`src/rtl/chess_pkg.sv`:
```
// Shared chess definitions used by the move sequencer and its rule checker.
//   piece_t  : 4-bit piece code (0 empty, 1-6 white, 7-C black, D-F invalid/empty)
//   square_t : 6-bit board square {row[2:0], col[2:0]}
//   WHITE/BLACK : side-to-move encoding
//   is_white / is_black / same_colour : colour helpers (invalid codes have no colour)
package chess_pkg;

    typedef enum logic [3:0] {
        EMPTY    = 4'h0,
        W_PAWN   = 4'h1,
        W_BISHOP = 4'h2,
        W_KNIGHT = 4'h3,
        W_ROOK   = 4'h4,
        W_QUEEN  = 4'h5,
        W_KING   = 4'h6,
        B_PAWN   = 4'h7,
        B_BISHOP = 4'h8,
        B_KNIGHT = 4'h9,
        B_ROOK   = 4'hA,
        B_QUEEN  = 4'hB,
        B_KING   = 4'hC,
        INV_D    = 4'hD,
        INV_E    = 4'hE,
        INV_F    = 4'hF
    } piece_t;

    typedef struct packed {
        logic [2:0] row;
        logic [2:0] col;
    } square_t;

    localparam logic WHITE = 1'b0;
    localparam logic BLACK = 1'b1;

    function automatic logic is_white(input piece_t p);
        return (p >= W_PAWN) && (p <= W_KING);
    endfunction

    function automatic logic is_black(input piece_t p);
        return (p >= B_PAWN) && (p <= B_KING);
    endfunction

    // Empty and invalid codes never share a colour with anything.
    function automatic logic same_colour(input piece_t a, input piece_t b);
        return (is_white(a) && is_white(b)) || (is_black(a) && is_black(b));
    endfunction

endpackage

```
`src/rtl/move_sequencer_if.sv`:
```
// Bundle of the move request/response handshake and the board store ports.
//   move_valid/move_ready/move_from/move_to : move request from the game FSM
//   move_done/move_err/captured_code/turn    : move result toward the game FSM
//   rd_pos/rd_code                           : combinational board read port
//   figure_position/figure_code              : board write address and code
//   place_piece/remove_piece                 : one-cycle board write strobes
// Modport slave is the sequencer; modport master is its environment.
interface move_sequencer_if #(
    parameter int CODE_W = 5
);
    logic              move_valid;
    logic              move_ready;
    logic [5:0]        move_from;
    logic [5:0]        move_to;
    logic [5:0]        rd_pos;
    logic [3:0]        rd_code;
    logic [5:0]        figure_position;
    logic [CODE_W-1:0] figure_code;
    logic              place_piece;
    logic              remove_piece;
    logic              move_done;
    logic              move_err;
    logic [3:0]        captured_code;
    logic              turn;

    modport slave (
        input  move_valid, move_from, move_to, rd_code,
        output move_ready, rd_pos, figure_position, figure_code,
               place_piece, remove_piece, move_done, move_err,
               captured_code, turn
    );

    modport master (
        output move_valid, move_from, move_to, rd_code,
        input  move_ready, rd_pos, figure_position, figure_code,
               place_piece, remove_piece, move_done, move_err,
               captured_code, turn
    );
endinterface

```
`src/rtl/move_rules_check.sv`:
```
// Combinational legality check for one move.
//   src_code, dst_code : pieces on the source and destination squares
//   from, to           : source and destination squares
//   turn               : side to move (WHITE/BLACK)
//   legal              : move may be executed
//   capture            : legal move lands on an opposing piece
// Optional build macro TURN_CHECK_EN: when defined, only the side to move
// may move; otherwise either colour may move.
module move_rules_check
    import chess_pkg::*;
(
    input  piece_t  src_code,
    input  piece_t  dst_code,
    input  square_t from,
    input  square_t to,
    input  logic    turn,
    output logic    legal,
    output logic    capture
);

`ifdef TURN_CHECK_EN
    localparam logic TURN_FREE = 1'b0;
`else
    localparam logic TURN_FREE = 1'b1;
`endif

    logic src_occupied;
    logic dst_occupied;
    logic turn_ok;

    assign src_occupied = is_white(src_code) || is_black(src_code);
    assign dst_occupied = is_white(dst_code) || is_black(dst_code);
    // Colour of the moving piece must match the side to move (BLACK==1).
    assign turn_ok      = TURN_FREE || (is_black(src_code) == turn);

    assign legal   = (from != to) && src_occupied &&
                     !same_colour(src_code, dst_code) && turn_ok;
    assign capture = legal && dst_occupied;

endmodule

```
`src/rtl/move_sequencer.sv`:
```
// Move controller for the 8x8 board store. Accepts one (from, to) request,
// reads both squares, checks legality, then strobes remove (source) and
// place (destination) into the store and reports done/error upstream.
// Ports:
//   clk  : system clock
//   rst  : synchronous active-high reset
//   bus  : move_sequencer_if.slave (request, result and board store signals)
// Optional build macro TURN_CHECK_EN (applied in move_rules_check): reject
// moves of the colour that is not on turn.
module move_sequencer
    import chess_pkg::*;
#(
    parameter int CODE_W = 5
) (
    input logic             clk,
    input logic             rst,
    move_sequencer_if.slave bus
);

    typedef enum logic [2:0] {
        IDLE,
        RD_SRC,
        RD_DST,
        CHECK,
        CLR_SRC,
        PUT_DST,
        RESP
    } state_t;

    state_t  state, state_nxt;
    square_t from_q, to_q;
    piece_t  src_q, dst_q, cap_q;
    logic    ok_q;
    logic    turn_q;
    logic [5:0] rd_pos_q;
    logic    legal, capture;

    move_rules_check u_rules (
        .src_code (src_q),
        .dst_code (dst_q),
        .from     (from_q),
        .to       (to_q),
        .turn     (turn_q),
        .legal    (legal),
        .capture  (capture)
    );

    // rd_pos is registered so that it already points at the source square in
    // RD_SRC, moves to the destination for RD_DST, and then simply holds.
    always_ff @(posedge clk) begin
        if (rst) begin
            state    <= IDLE;
            turn_q   <= WHITE;
            cap_q    <= EMPTY;
            rd_pos_q <= '0;
        end else begin
            state <= state_nxt;
            case (state)
                IDLE: begin
                    if (bus.move_valid) begin
                        from_q   <= square_t'(bus.move_from);
                        to_q     <= square_t'(bus.move_to);
                        rd_pos_q <= bus.move_from;
                        cap_q    <= EMPTY;
                    end
                end
                RD_SRC: begin
                    src_q    <= piece_t'(bus.rd_code);
                    rd_pos_q <= to_q;
                end
                RD_DST:  dst_q <= piece_t'(bus.rd_code);
                CHECK:   ok_q  <= legal;
                PUT_DST: begin
                    // Invalid destination codes count as empty, so nothing is captured.
                    cap_q  <= capture ? dst_q : EMPTY;
                    turn_q <= ~turn_q;
                end
                default: ;
            endcase
        end
    end

    always_comb begin
        state_nxt           = state;
        bus.move_ready      = 1'b0;
        bus.remove_piece    = 1'b0;
        bus.place_piece     = 1'b0;
        bus.figure_position = '0;
        bus.figure_code     = '0;
        bus.move_done       = 1'b0;
        bus.move_err        = 1'b0;
        case (state)
            IDLE: begin
                bus.move_ready = 1'b1;
                if (bus.move_valid) state_nxt = RD_SRC;
            end
            RD_SRC: state_nxt = RD_DST;
            RD_DST: state_nxt = CHECK;
            CHECK:  state_nxt = legal ? CLR_SRC : RESP;
            CLR_SRC: begin
                bus.remove_piece    = 1'b1;
                bus.figure_position = from_q;
                state_nxt           = PUT_DST;
            end
            PUT_DST: begin
                bus.place_piece     = 1'b1;
                bus.figure_position = to_q;
                bus.figure_code     = CODE_W'(src_q);
                state_nxt           = RESP;
            end
            RESP: begin
                // RESP is reached from PUT_DST on success or CHECK on rejection.
                bus.move_done = ok_q;
                bus.move_err  = ~ok_q;
                state_nxt     = IDLE;
            end
            default: state_nxt = IDLE;
        endcase
    end

    assign bus.rd_pos        = rd_pos_q;
    assign bus.captured_code = cap_q;
    assign bus.turn          = turn_q;

endmodule

```
`src/flat_wrapper.sv`:
```
// flat-port wrapper written by rule: the top's interface ports become plain ports
module move_sequencer_flat import chess_pkg::*;
#(
    parameter int CODE_W = 5
)
  (clk, rst, bus_move_valid, bus_move_from, bus_move_to, bus_rd_code, bus_move_ready, bus_rd_pos, bus_figure_position, bus_figure_code, bus_place_piece, bus_remove_piece, bus_move_done, bus_move_err, bus_captured_code, bus_turn);
  move_sequencer_if #(.CODE_W(CODE_W)) bus_i ();
  input logic clk;
  input logic rst;
  input wire logic [$bits(bus_i.move_valid)-1:0] bus_move_valid;
  input wire logic [$bits(bus_i.move_from)-1:0] bus_move_from;
  input wire logic [$bits(bus_i.move_to)-1:0] bus_move_to;
  input wire logic [$bits(bus_i.rd_code)-1:0] bus_rd_code;
  output wire logic [$bits(bus_i.move_ready)-1:0] bus_move_ready;
  output wire logic [$bits(bus_i.rd_pos)-1:0] bus_rd_pos;
  output wire logic [$bits(bus_i.figure_position)-1:0] bus_figure_position;
  output wire logic [$bits(bus_i.figure_code)-1:0] bus_figure_code;
  output wire logic [$bits(bus_i.place_piece)-1:0] bus_place_piece;
  output wire logic [$bits(bus_i.remove_piece)-1:0] bus_remove_piece;
  output wire logic [$bits(bus_i.move_done)-1:0] bus_move_done;
  output wire logic [$bits(bus_i.move_err)-1:0] bus_move_err;
  output wire logic [$bits(bus_i.captured_code)-1:0] bus_captured_code;
  output wire logic [$bits(bus_i.turn)-1:0] bus_turn;
  assign bus_i.move_valid = bus_move_valid;
  assign bus_i.move_from = bus_move_from;
  assign bus_i.move_to = bus_move_to;
  assign bus_i.rd_code = bus_rd_code;
  assign bus_move_ready = bus_i.move_ready;
  assign bus_rd_pos = bus_i.rd_pos;
  assign bus_figure_position = bus_i.figure_position;
  assign bus_figure_code = bus_i.figure_code;
  assign bus_place_piece = bus_i.place_piece;
  assign bus_remove_piece = bus_i.remove_piece;
  assign bus_move_done = bus_i.move_done;
  assign bus_move_err = bus_i.move_err;
  assign bus_captured_code = bus_i.captured_code;
  assign bus_turn = bus_i.turn;
  move_sequencer #(.CODE_W(CODE_W)) u_core (.clk(clk), .rst(rst), .bus(bus_i));
endmodule
```
`config.mk`:
```
export PLATFORM = ihp-sg13g2
export DESIGN_NAME = move_sequencer_flat
export DESIGN_NICKNAME = d
export VERILOG_FILES = /design/src/rtl/chess_pkg.sv /design/src/rtl/move_sequencer_if.sv /design/src/rtl/move_rules_check.sv /design/src/rtl/move_sequencer.sv /design/src/flat_wrapper.sv
export SDC_FILE = /design/constraint.sdc
export NUM_CORES = 1
export LEC_CHECK = 0
export ABC_AREA = 1
export BUFFER_PORTS_ARGS = -buffer_cell sg13g2_buf_1
export CAP_MARGIN = 20
export CORE_MARGIN = 25
export CORE_UTILIZATION = 45
export CTS_BUF_LIST = sg13g2_buf_8
export CTS_CLUSTER_SIZE = 4
export DETAILED_ROUTE_END_ITERATION = 7
export GPL_TIMING_DRIVEN = 0
export PLACE_DENSITY = 0.8
export SYNTH_ARGS = -nofsm -noshare
export SYNTH_HDL_FRONTEND = slang
export SYNTH_SLANG_ARGS = --single-unit
export TNS_END_PERCENT = 50
```
`constraint.sdc`:
```
create_clock -name clk -period 1.8 [get_ports clk]
set_input_delay 0.09 -clock clk [delete_from_list [all_inputs] [get_ports clk]]
set_output_delay 0.09 -clock clk [all_outputs]
set_load 0.03 [all_outputs]
```
==> flow_metrics.tcl, run 1 <==
set metrics [dict create \
    final_cell_area_um2 4360 \
    cts_tree "built" \
    max_cap_viol_count 0 \
    post_cts_resized 0 \
    min_period_over_period_pct 82.9 \
    ys_types 29 \
    worstMarginPinSlew_ps 261 \
    cp-end-kind "flop" \
    critPathKind "reg2reg" \
    timing.final.ws_setup_ps 307 \
    p_leak_nw 203 \
    grt_pass1_wl_um 10300 \
    drc_errors 0 \
    cts.path.max_buffers 2 \
    place_congestion 0.490 \
    htree_levels 3 \
    routed_wl_um 6660 \
    dr.pass1.iters 4 \
    path_clk_slew_ps 30 \
    finClkSkew_ps 2.03 \
    ys_seq_area_share_pct 48.8 \
    rows 22 \
    num_vias 1644 \
    metal4_length_um 252 \
    post-dp-hpwl_um 5580 \
    antenna_found_initial 0 \
    core_area_um2 7300 \
    fmax_ghz 0.670 \
    hold_buffers 0 \
    drv_fanout 0 \
    grt-ovfl-total 0 \
    status "finished clean" \
    placed_cell_area_um2 4120 \
    drt_iter0_markers 108 \
    post_drt_wl_per_cell_um 20.8 \
    num_tap_cells 0 \
    cp.arrival_ps 1530 \
    pre_cts_ws_ps 317 \
    startpoint "u_core.state[0]$_SDFFE_PP0P_" \
    grt_max_degree 9 \
    insertion_delay_ps 170 \
    synthCells 223 \
    yosysWarnings 1 \
    drt-metal2-wl_um 3930 \
    die_h_um 138 \
    synth_area_leaders "dfrbpq_1, o21ai_1, nand2_1, a21oi_1, inv_1" \
    die_area_um2 19100 \
    syn_area_per_cell_um2 15.8 \
    holdCritPathClass "in2reg" \
    start_util_pct 48.1 \
    final_nets 336 \
    grt_usage_pct 4.85 \
    finalSetupViolations 0 \
    slew_headroom_pct 89.6 \
    cts_setup_buffers 0 \
    area_growth_pct 24.0 \
    wl_metal3_um 2480 \
    hold_viol_final 0 \
    finalSetupTns_ps 0 \
    drive_gt1_share_pct 12.2 \
    cts_buffers 9 \
    powerDensity_nw_per_um2 695 \
    r2r-start "u_core.state[0]$_SDFFE_PP0P_" \
    drtAntennaViolNets 0 \
    yosys.area.top_type "dfrbpq_1" \
    io_buffer_count 43 \
    irDropWorstVdd_v 0.00537 \
    synth_area_um2 3510 \
    die_w_um 138 \
    first_global_vias 1595 \
    report.final.slew_viol_count 0 \
    yosysTopAreaCellShare_pct 48.8 \
    layout_commonest_cell "buf_1" \
    rsz0062_at_grt "false" \
    cts.sinks 35 \
    critPathLaunchType "flop" \
    antenna_cells 0 \
    worst-endpoint-required_ps 1830 \
    cts-root-buf "buf_8" \
    final_cell_mix "buf_1, nand2_1, dfrbpq_1, tiehi, o21ai_1" \
    drt-vias-per-instance 5.14 \
    io_pins 46 \
    ys_ff_latch 35 \
    fin_crit_ps 1490 \
    worstPathMaxFanout 8 \
    hp-start "bus_move_to[4]" \
]
final cells by class:
| class | count | area (µm²) |
|---|---|---|
| plain buffers | 9 | 200 |
| clock buffers | 9 | 212 |
| flip-flops and latches | 35 | 1710 |
| clock inverters | 5 | 27.2 |
| fillers | 424 | 2950 |
| inverters | 30 | 192 |
| repair buffers | 49 | 356 |
| multi-input cells | 147 | 1390 |
| tie cells | 36 | 261 |
flip-flops by register name (all words and copies together), names as in the netlist:
register / cells
u_core.dst_q: 4
u_core.ok_q: 1
u_core.bus.rd_pos: 6
u_core.to_q: 6
u_core.bus.turn: 1
u_core.src_q: 4
u_core.from_q: 6
u_core.state: 3
u_core.bus.captured_code: 4
kinds of logic after synthesis:
family,Yosys count,share of synthesized area (%)
other,2,0.413
buffers and inverters,39,11.2
DFF,35,48.8
muxes,6,3.10
AOI/OAI and AO/OA,49,12.6
and+or+nand+nor,85,21.0
xor gates and xnor gates,7,2.89
report_power, final:
| part | internal (mW) | total (mW) | switching (mW) |
|---|---|---|---|
| clock network | 0.374 | 0.581 | 0.206 |
| registers | 1.45 | 1.60 | 0.148 |
| logic | 0.362 | 0.852 | 0.490 |
synth_stat cells (all sizes together):
master	number
xnor2	1
tiehi	1
nor4	2
nand2	48
inv	30
nor3	5
o21ai	34
nand2b	1
dfrbpq	35
buf	9
nor2	14
nand4	4
xor2	6
tielo	1
nor2b	6
mux2	6
nand3	5
a21oi	15
metrics by stage:
step                      instances  utilization [%]  power [mW]  hold slack (ps)
after CTS                       320             59.6        3.04             71.6
after detailed placement        306             56.4        2.45              252
after global placement          300             55.8        2.39              249
after global routing            320             59.6        3.19             78.5
after floorplan                 257                -        2.23              183
final                           320             59.6        3.03             80.6
layer usage:
layer	share of wire, %	track usage (%)
Metal2	59	13.5
Metal3	37	6.72
Metal4	3.8	0
Metal5	0	0
critical path: stages (launching register included):
cell and delay (ps):
dfrbpq_1 200, buf_16 90, nor3_2 150, nand2_2 100, nor2_2 70, buf_8 80
buf_1 230, buf_16 140, buf_1 180, nand2_2 70, o21ai_1 50
worst paths after layout:
path	end	slack, ps	cells after the start
hold / removal	u_core.to_q[4]$_DFFE_PP_	80	3
hold reg to reg	u_core.bus.rd_pos[4]$_SDFFE_PP0P_	280	2
setup reg to reg	u_core.to_q[5]$_DFFE_PP_	310	10
setup / recovery	u_core.to_q[5]$_DFFE_PP_	310	10
No activity file was read; power rests on OpenSTA's default activity.
==> run 2: changes to the inputs <==
--- a/config.mk
+++ b/config.mk
@@ -5,7 +5,7 @@
 export SDC_FILE = /design/constraint.sdc
 export NUM_CORES = 1
 export LEC_CHECK = 0
-export ABC_AREA = 1
+export ABC_AREA = 0
 export BUFFER_PORTS_ARGS = -buffer_cell sg13g2_buf_1
 export CAP_MARGIN = 20
 export CORE_MARGIN = 25
==> constraint.sdc (replaced) <==
create_clock -name clk -period 1.55 [get_ports clk]
set_input_delay 0.0775 -clock clk [delete_from_list [all_inputs] [get_ports clk]]
set_output_delay 0.0775 -clock clk [all_outputs]
set_load 0.03 [all_outputs]
==> flow_metrics.tcl, run 2 <==
set metrics [dict create \
    status "finished clean" \
    irDropWorstVdd_v 0.00604 \
    report.final.slew_viol_count 0 \
    num_vias 1509 \
    grt_max_degree 9 \
    finalSetupViolations 0 \
    first_global_vias 1483 \
    dp.cells 271 \
    drt-vias-per-instance 5.28 \
    cts_tree "built" \
    drive_gt1_share_pct 7.34 \
    worstMarginPinSlew_ps 239 \
    top_usage_layer "Metal2" \
    fmax_ghz 0.705 \
    synth_top_flop_cell "dfrbpq_1" \
    drt_iter0_markers 86 \
    synthCells 187 \
    final_cell_mix "buf_1, dfrbpq_1, tiehi" \
    r2r-start "u_core.state[0]$_SDFFE_PP0P_" \
    grt.metal3_usage_pct 7.28 \
    max_cap_viol_count 0 \
    worstPathMaxFanout 8 \
    drtAntennaViolNets 0 \
    cts.path.max_buffers 2 \
    place_congestion 0.465 \
    critPathLaunchType "flop" \
    insertion_delay_ps 170 \
    path_clk_slew_ps 30 \
    rrSetupSlack_ps 190 \
    post-dp-hpwl_um 5090 \
    io_buffer_count 44 \
    total_power_mw 2.77 \
    routed_wl_um 6350 \
    cp-end-kind "output port" \
    r2r-end "u_core.src_q[2]$_DFFE_PP_" \
    finalSetupTns_ps 0 \
    post_drt_wl_per_cell_um 22.2 \
    hold_viol_final 0 \
    holdCritPathClass "in2reg" \
    htree_levels 3 \
    cp.arrival_ps 1340 \
    critPathKind "reg2out" \
    p_leak_nw 204 \
    die_h_um 137 \
    drc_errors 0 \
    cts-root-buf "buf_8" \
    area_growth_pct 25.6 \
    gr-usage-metal2_pct 12.9 \
    min_period_over_period_pct 91.6 \
    rows 22 \
    drv_fanout 0 \
    die_area_um2 18600 \
    cp_slowest_stage_delay_ps 180 \
    cp_slowest_cell "dfrbpq_1" \
    hold_buffers 0 \
    layout_commonest_cell "buf_1" \
    ys_types 33 \
    path_cells "buf_8 -> buf_1 -> nor2b_2 -> and2_1 -> buf_1 -> a22oi_1 -> inv_1 -> buf_1" \
    ys_seq_area_share_pct 50.9 \
    pre_cts_ws_ps 159 \
    finClkSkew_ps 2.24 \
    ys_ff_latch 35 \
    syn_area_per_cell_um2 18.0 \
    placed_cell_area_um2 3980 \
    fin_cells 286 \
    yosys.area.top_type "dfrbpq_1" \
    grt-ovfl-total 0 \
    antenna_cells 0 \
    grtUsagemetal4_pct 0 \
    crit_end "bus_figure_position[4]" \
    grt_pass1_wl_um 9590 \
    powerDensity_nw_per_um2 655 \
    timing.final.ws_setup_ps 131 \
    yosysWarnings 1 \
    rsz0062_at_grt "false" \
    reg2reg_depth 7 \
    grt_usage_pct 4.89 \
    antenna_found_initial 0 \
    synth_area_um2 3370 \
    dr.pass1.iters 4 \
    yosysTopAreaCellShare_pct 50.9 \
    startpoint "u_core.state[2]$_SDFFE_PP0P_" \
    num_tap_cells 0 \
    slew_headroom_pct 90.5 \
    die_w_um 137 \
    crit_top_cell "buf_1" \
    start_util_pct 47.1 \
    fin_crit_ps 1420 \
    cts_buffers 9 \
    synth_top_cells_by_count "dfrbpq_1, nor2_1, mux2_1" \
    synth_area_leaders "dfrbpq_1, mux2_1, nor2_1, o21ai_1, a22oi_1" \
    post-synth-top-count-cell "dfrbpq_1" \
    worst-endpoint-required_ps 1470 \
    final_nets 302 \
    io_pins 46 \
    core_area_um2 7150 \
    cts.sinks 35 \
    final_cell_area_um2 4230 \
]
[run 2: per-stage QoR]
step           hold WS [ps]  utilization, %
5_1_grt                65.1            59.2
6_report               77.8            59.2
3_3_place_gp            248            55.1
3_5_place_dp            253            55.7
2_1_floorplan           173               -
4_1_cts                67.7            59.1
[run 2: worst min path at each step]
stage / slack (ps) / from / to / cells past startpoint
global route: 70 / bus_rd_code[3] / u_core.src_q[3]$_DFFE_PP_ / 3
CTS: 70 / bus_rd_code[3] / u_core.src_q[3]$_DFFE_PP_ / 3
floorplan: 170 / bus_rd_code[1] / u_core.src_q[1]$_DFFE_PP_ / 2
global placement: 250 / bus_rd_code[3] / u_core.src_q[3]$_DFFE_PP_ / 3
detailed placement: 250 / bus_rd_code[3] / u_core.src_q[3]$_DFFE_PP_ / 3
finish: 80 / bus_rd_code[3] / u_core.src_q[3]$_DFFE_PP_ / 3
[run 2: layer usage]
layer	vias up	routed length [µm]	share of wire, %
Metal4	0	84	1.3
Metal2	657	3600	57
Metal3	16	2670	42
Metal5	-	0	0
Metal1	836	-	-
[run 2: final cells by class]
class                   instances  area, µm²
flip-flops and latches         35       1710
multi-input cells             132       1470
inverters                      10       54.4
fillers                       395       2920
plain buffers                   8        116
clock buffers                   9        212
tie cells                      36        261
clock inverters                 5       27.2
repair buffers                 51        372
[run 2: worst max-delay path: cells and delay by family (launching register included)]
kind | cells | cell delay, ps
AO/OA/AOI/OAI | 1 | 90
buffers and inverters | 5 | 590
flip-flops | 1 | 180
AND/OR/NAND/NOR | 2 | 290
[run 2: timing repair]
action	in CTS	in global routing
pin swaps	1	0
setup endpoints to repair	8	6
setup buffers	1	0
resized for setup	0	2
[run 2: cells by family after synthesis]
logic type / share of synthesized area, %
mux: 12.9
buf+inv: 5.07
xor+xnor: 3.02
compound gates: 7.53
flops: 50.9
other cells: 0.431
simple gates: 20.1
[run 2: power by group]
part	total (mW)	switching, mW	internal, mW
clock	0.683	0.248	0.435
combinational	0.478	0.241	0.237
sequential	1.61	0.126	1.49
total	2.77	0.614	2.16
==> run 3: changes to the inputs <==
--- a/config.mk
+++ b/config.mk
@@ -6,15 +6,16 @@
 export NUM_CORES = 1
 export LEC_CHECK = 0
 export ABC_AREA = 0
+export ABC_CLOCK_PERIOD_IN_PS = 1550
 export BUFFER_PORTS_ARGS = -buffer_cell sg13g2_buf_1
 export CAP_MARGIN = 20
 export CORE_MARGIN = 25
-export CORE_UTILIZATION = 45
+export CORE_UTILIZATION = 29
 export CTS_BUF_LIST = sg13g2_buf_8
 export CTS_CLUSTER_SIZE = 4
 export DETAILED_ROUTE_END_ITERATION = 7
 export GPL_TIMING_DRIVEN = 0
-export PLACE_DENSITY = 0.8
+export PLACE_DENSITY = 0.59
 export SYNTH_ARGS = -nofsm -noshare
 export SYNTH_HDL_FRONTEND = slang
 export SYNTH_SLANG_ARGS = --single-unit
==> flow_metrics.tcl, run 3 (same netlist as run 2, synthesis figures left out) <==
set metrics [dict create \
    antenna_cells 0 \
    critPathLaunchType "flop" \
    report.final.slew_viol_count 0 \
    cp-end-kind "output port" \
    drt_iter0_markers 39 \
    irDropWorstVdd_v 0.00533 \
    place_congestion 0.465 \
    holdCritPathClass "in2reg" \
    post-dp-hpwl_um 5430 \
    antenna_found_initial 0 \
    critPathKind "reg2out" \
    cts.sinks 35 \
    path_cells "buf_8 -> buf_1 -> nor2b_2 -> and2_1 -> buf_1 -> a22oi_1 -> inv_1 -> buf_1" \
    io_buffer_count 44 \
    slew_headroom_pct 89.4 \
    insertion_delay_ps 170 \
    routed_wl_um 6740 \
    cp_slowest_cell "dfrbpq_1" \
    grt-ovfl-total 0 \
    num_tap_cells 0 \
    status "finished clean" \
    drtAntennaViolNets 0 \
    core_area_um2 11300 \
    grt_usage_pct 3.96 \
    htree_levels 3 \
    hold_ws_ps 88.2 \
    drt-vias-per-instance 5.17 \
    layout_commonest_cell "buf_1" \
    cts.path.max_buffers 2 \
    die_h_um 158 \
    finalSetupViolations 0 \
    grt_pass1_wl_um 10400 \
    dr.pass1.iters 4 \
    cts_buffers 9 \
    cp.arrival_ps 1330 \
    min_period_over_period_pct 90.8 \
    cts-root-buf "buf_8" \
    powerDensity_nw_per_um2 656 \
    final_cell_area_um2 4230 \
    io_pins 46 \
    die_w_um 158 \
    final_nets 302 \
    drive_gt1_share_pct 7.34 \
    area_growth_pct 25.6 \
    cts_tree "built" \
    drc_errors 0 \
    rows 28 \
    hold_viol_final 0 \
    worstPathMaxFanout 8 \
    final_cell_mix "buf_1, dfrbpq_1, tiehi" \
    start_util_pct 29.7 \
    placed_cell_area_um2 3980 \
    post_drt_wl_per_cell_um 23.6 \
    die_area_um2 24900 \
    worst-endpoint-required_ps 1470 \
    p_leak_nw 459 \
    path_clk_slew_ps 30 \
    finalSetupTns_ps 0 \
    fin_crit_ps 1410 \
    final_core_util_pct 37.3 \
    cp_slowest_stage_delay_ps 190 \
    finClkSkew_ps 3.48 \
    worstMarginPinSlew_ps 265 \
    first_global_vias 1547 \
    crit_top_cell "buf_1" \
    drv_fanout 0 \
    num_vias 1478 \
    fmax_ghz 0.711 \
    grt_max_degree 9 \
    max_cap_viol_count 0 \
    hold_buffers 0 \
    rsz0062_at_grt "false" \
]
==> run 3: cell counts in the layout (fill, tap and decap cells not counted) <==
Identical to the previous run, type by type.
==> run 3: timing repair <==
item | CTS | global route
setup endpoints to repair | 8 | 6
setup buffers | 1 | 0
resized for setup | 0 | 2
pin swaps | 0 | 0
==> run 3: cell type report <==
class	count	area (µm²)
Tie cell	36	261
Clock buffer	9	212
Timing Repair Buffer	51	372
Buffer	8	116
Sequential cell	35	1710
Multi-Input combinational cell	132	1470
Inverter	10	54.4
Fill cell	745	7100
Clock inverter	5	27.2
==> run 3: worst paths after layout <==
check | startpoint | end | slack [ps] | cells past startpoint
worst max-delay path | u_core.state[2]$_SDFFE_PP0P_ | bus_figure_position[3] | 140 | 8
worst min-delay path | bus_rd_code[1] | u_core.src_q[1]$_DFFE_PP_ | 90 | 3
worst max register to register | u_core.state[2]$_SDFFE_PP0P_ | u_core.from_q[2]$_DFFE_PP_ | 190 | 7
worst min register to register | u_core.bus.captured_code[0]$_SDFFE_PP0P_ | u_core.bus.captured_code[0]$_SDFFE_PP0P_ | 280 | 2
==> run 3: through the flow <==
stage	instances	total power, mW	setup slack [ps]
floorplan	221	1.97	465
global placement	265	2.08	377
detailed placement	271	2.10	129
CTS	286	2.80	94.0
global route	286	2.93	11.3
finish	286	2.77	143
==> run 3: critical path: cells and delay by family, from the launching register on <==
| family | cells | cell delay [ps] |
|---|---|---|
| flip-flops | 1 | 190 |
| AND/OR/NAND/NOR | 2 | 290 |
| AO/OA/AOI/OAI | 1 | 90 |
| buffers and inverters | 5 | 580 |
==> run 3: report_power, final <==
part	internal, mW	total [mW]	switching (mW)
clock network	0.435	0.690	0.254
registers	1.48	1.61	0.123
logic	0.237	0.475	0.238
==> run 3: routing by layer <==
metal	wire length, µm	vias to the layer above	GRT usage [%]	share of wire [%]
Metal1	-	832	-	-
Metal2	3800	634	10.4	56
Metal3	2870	12	5.97	43
Metal4	65	0	0	0.96
Metal5	0	-	0	0
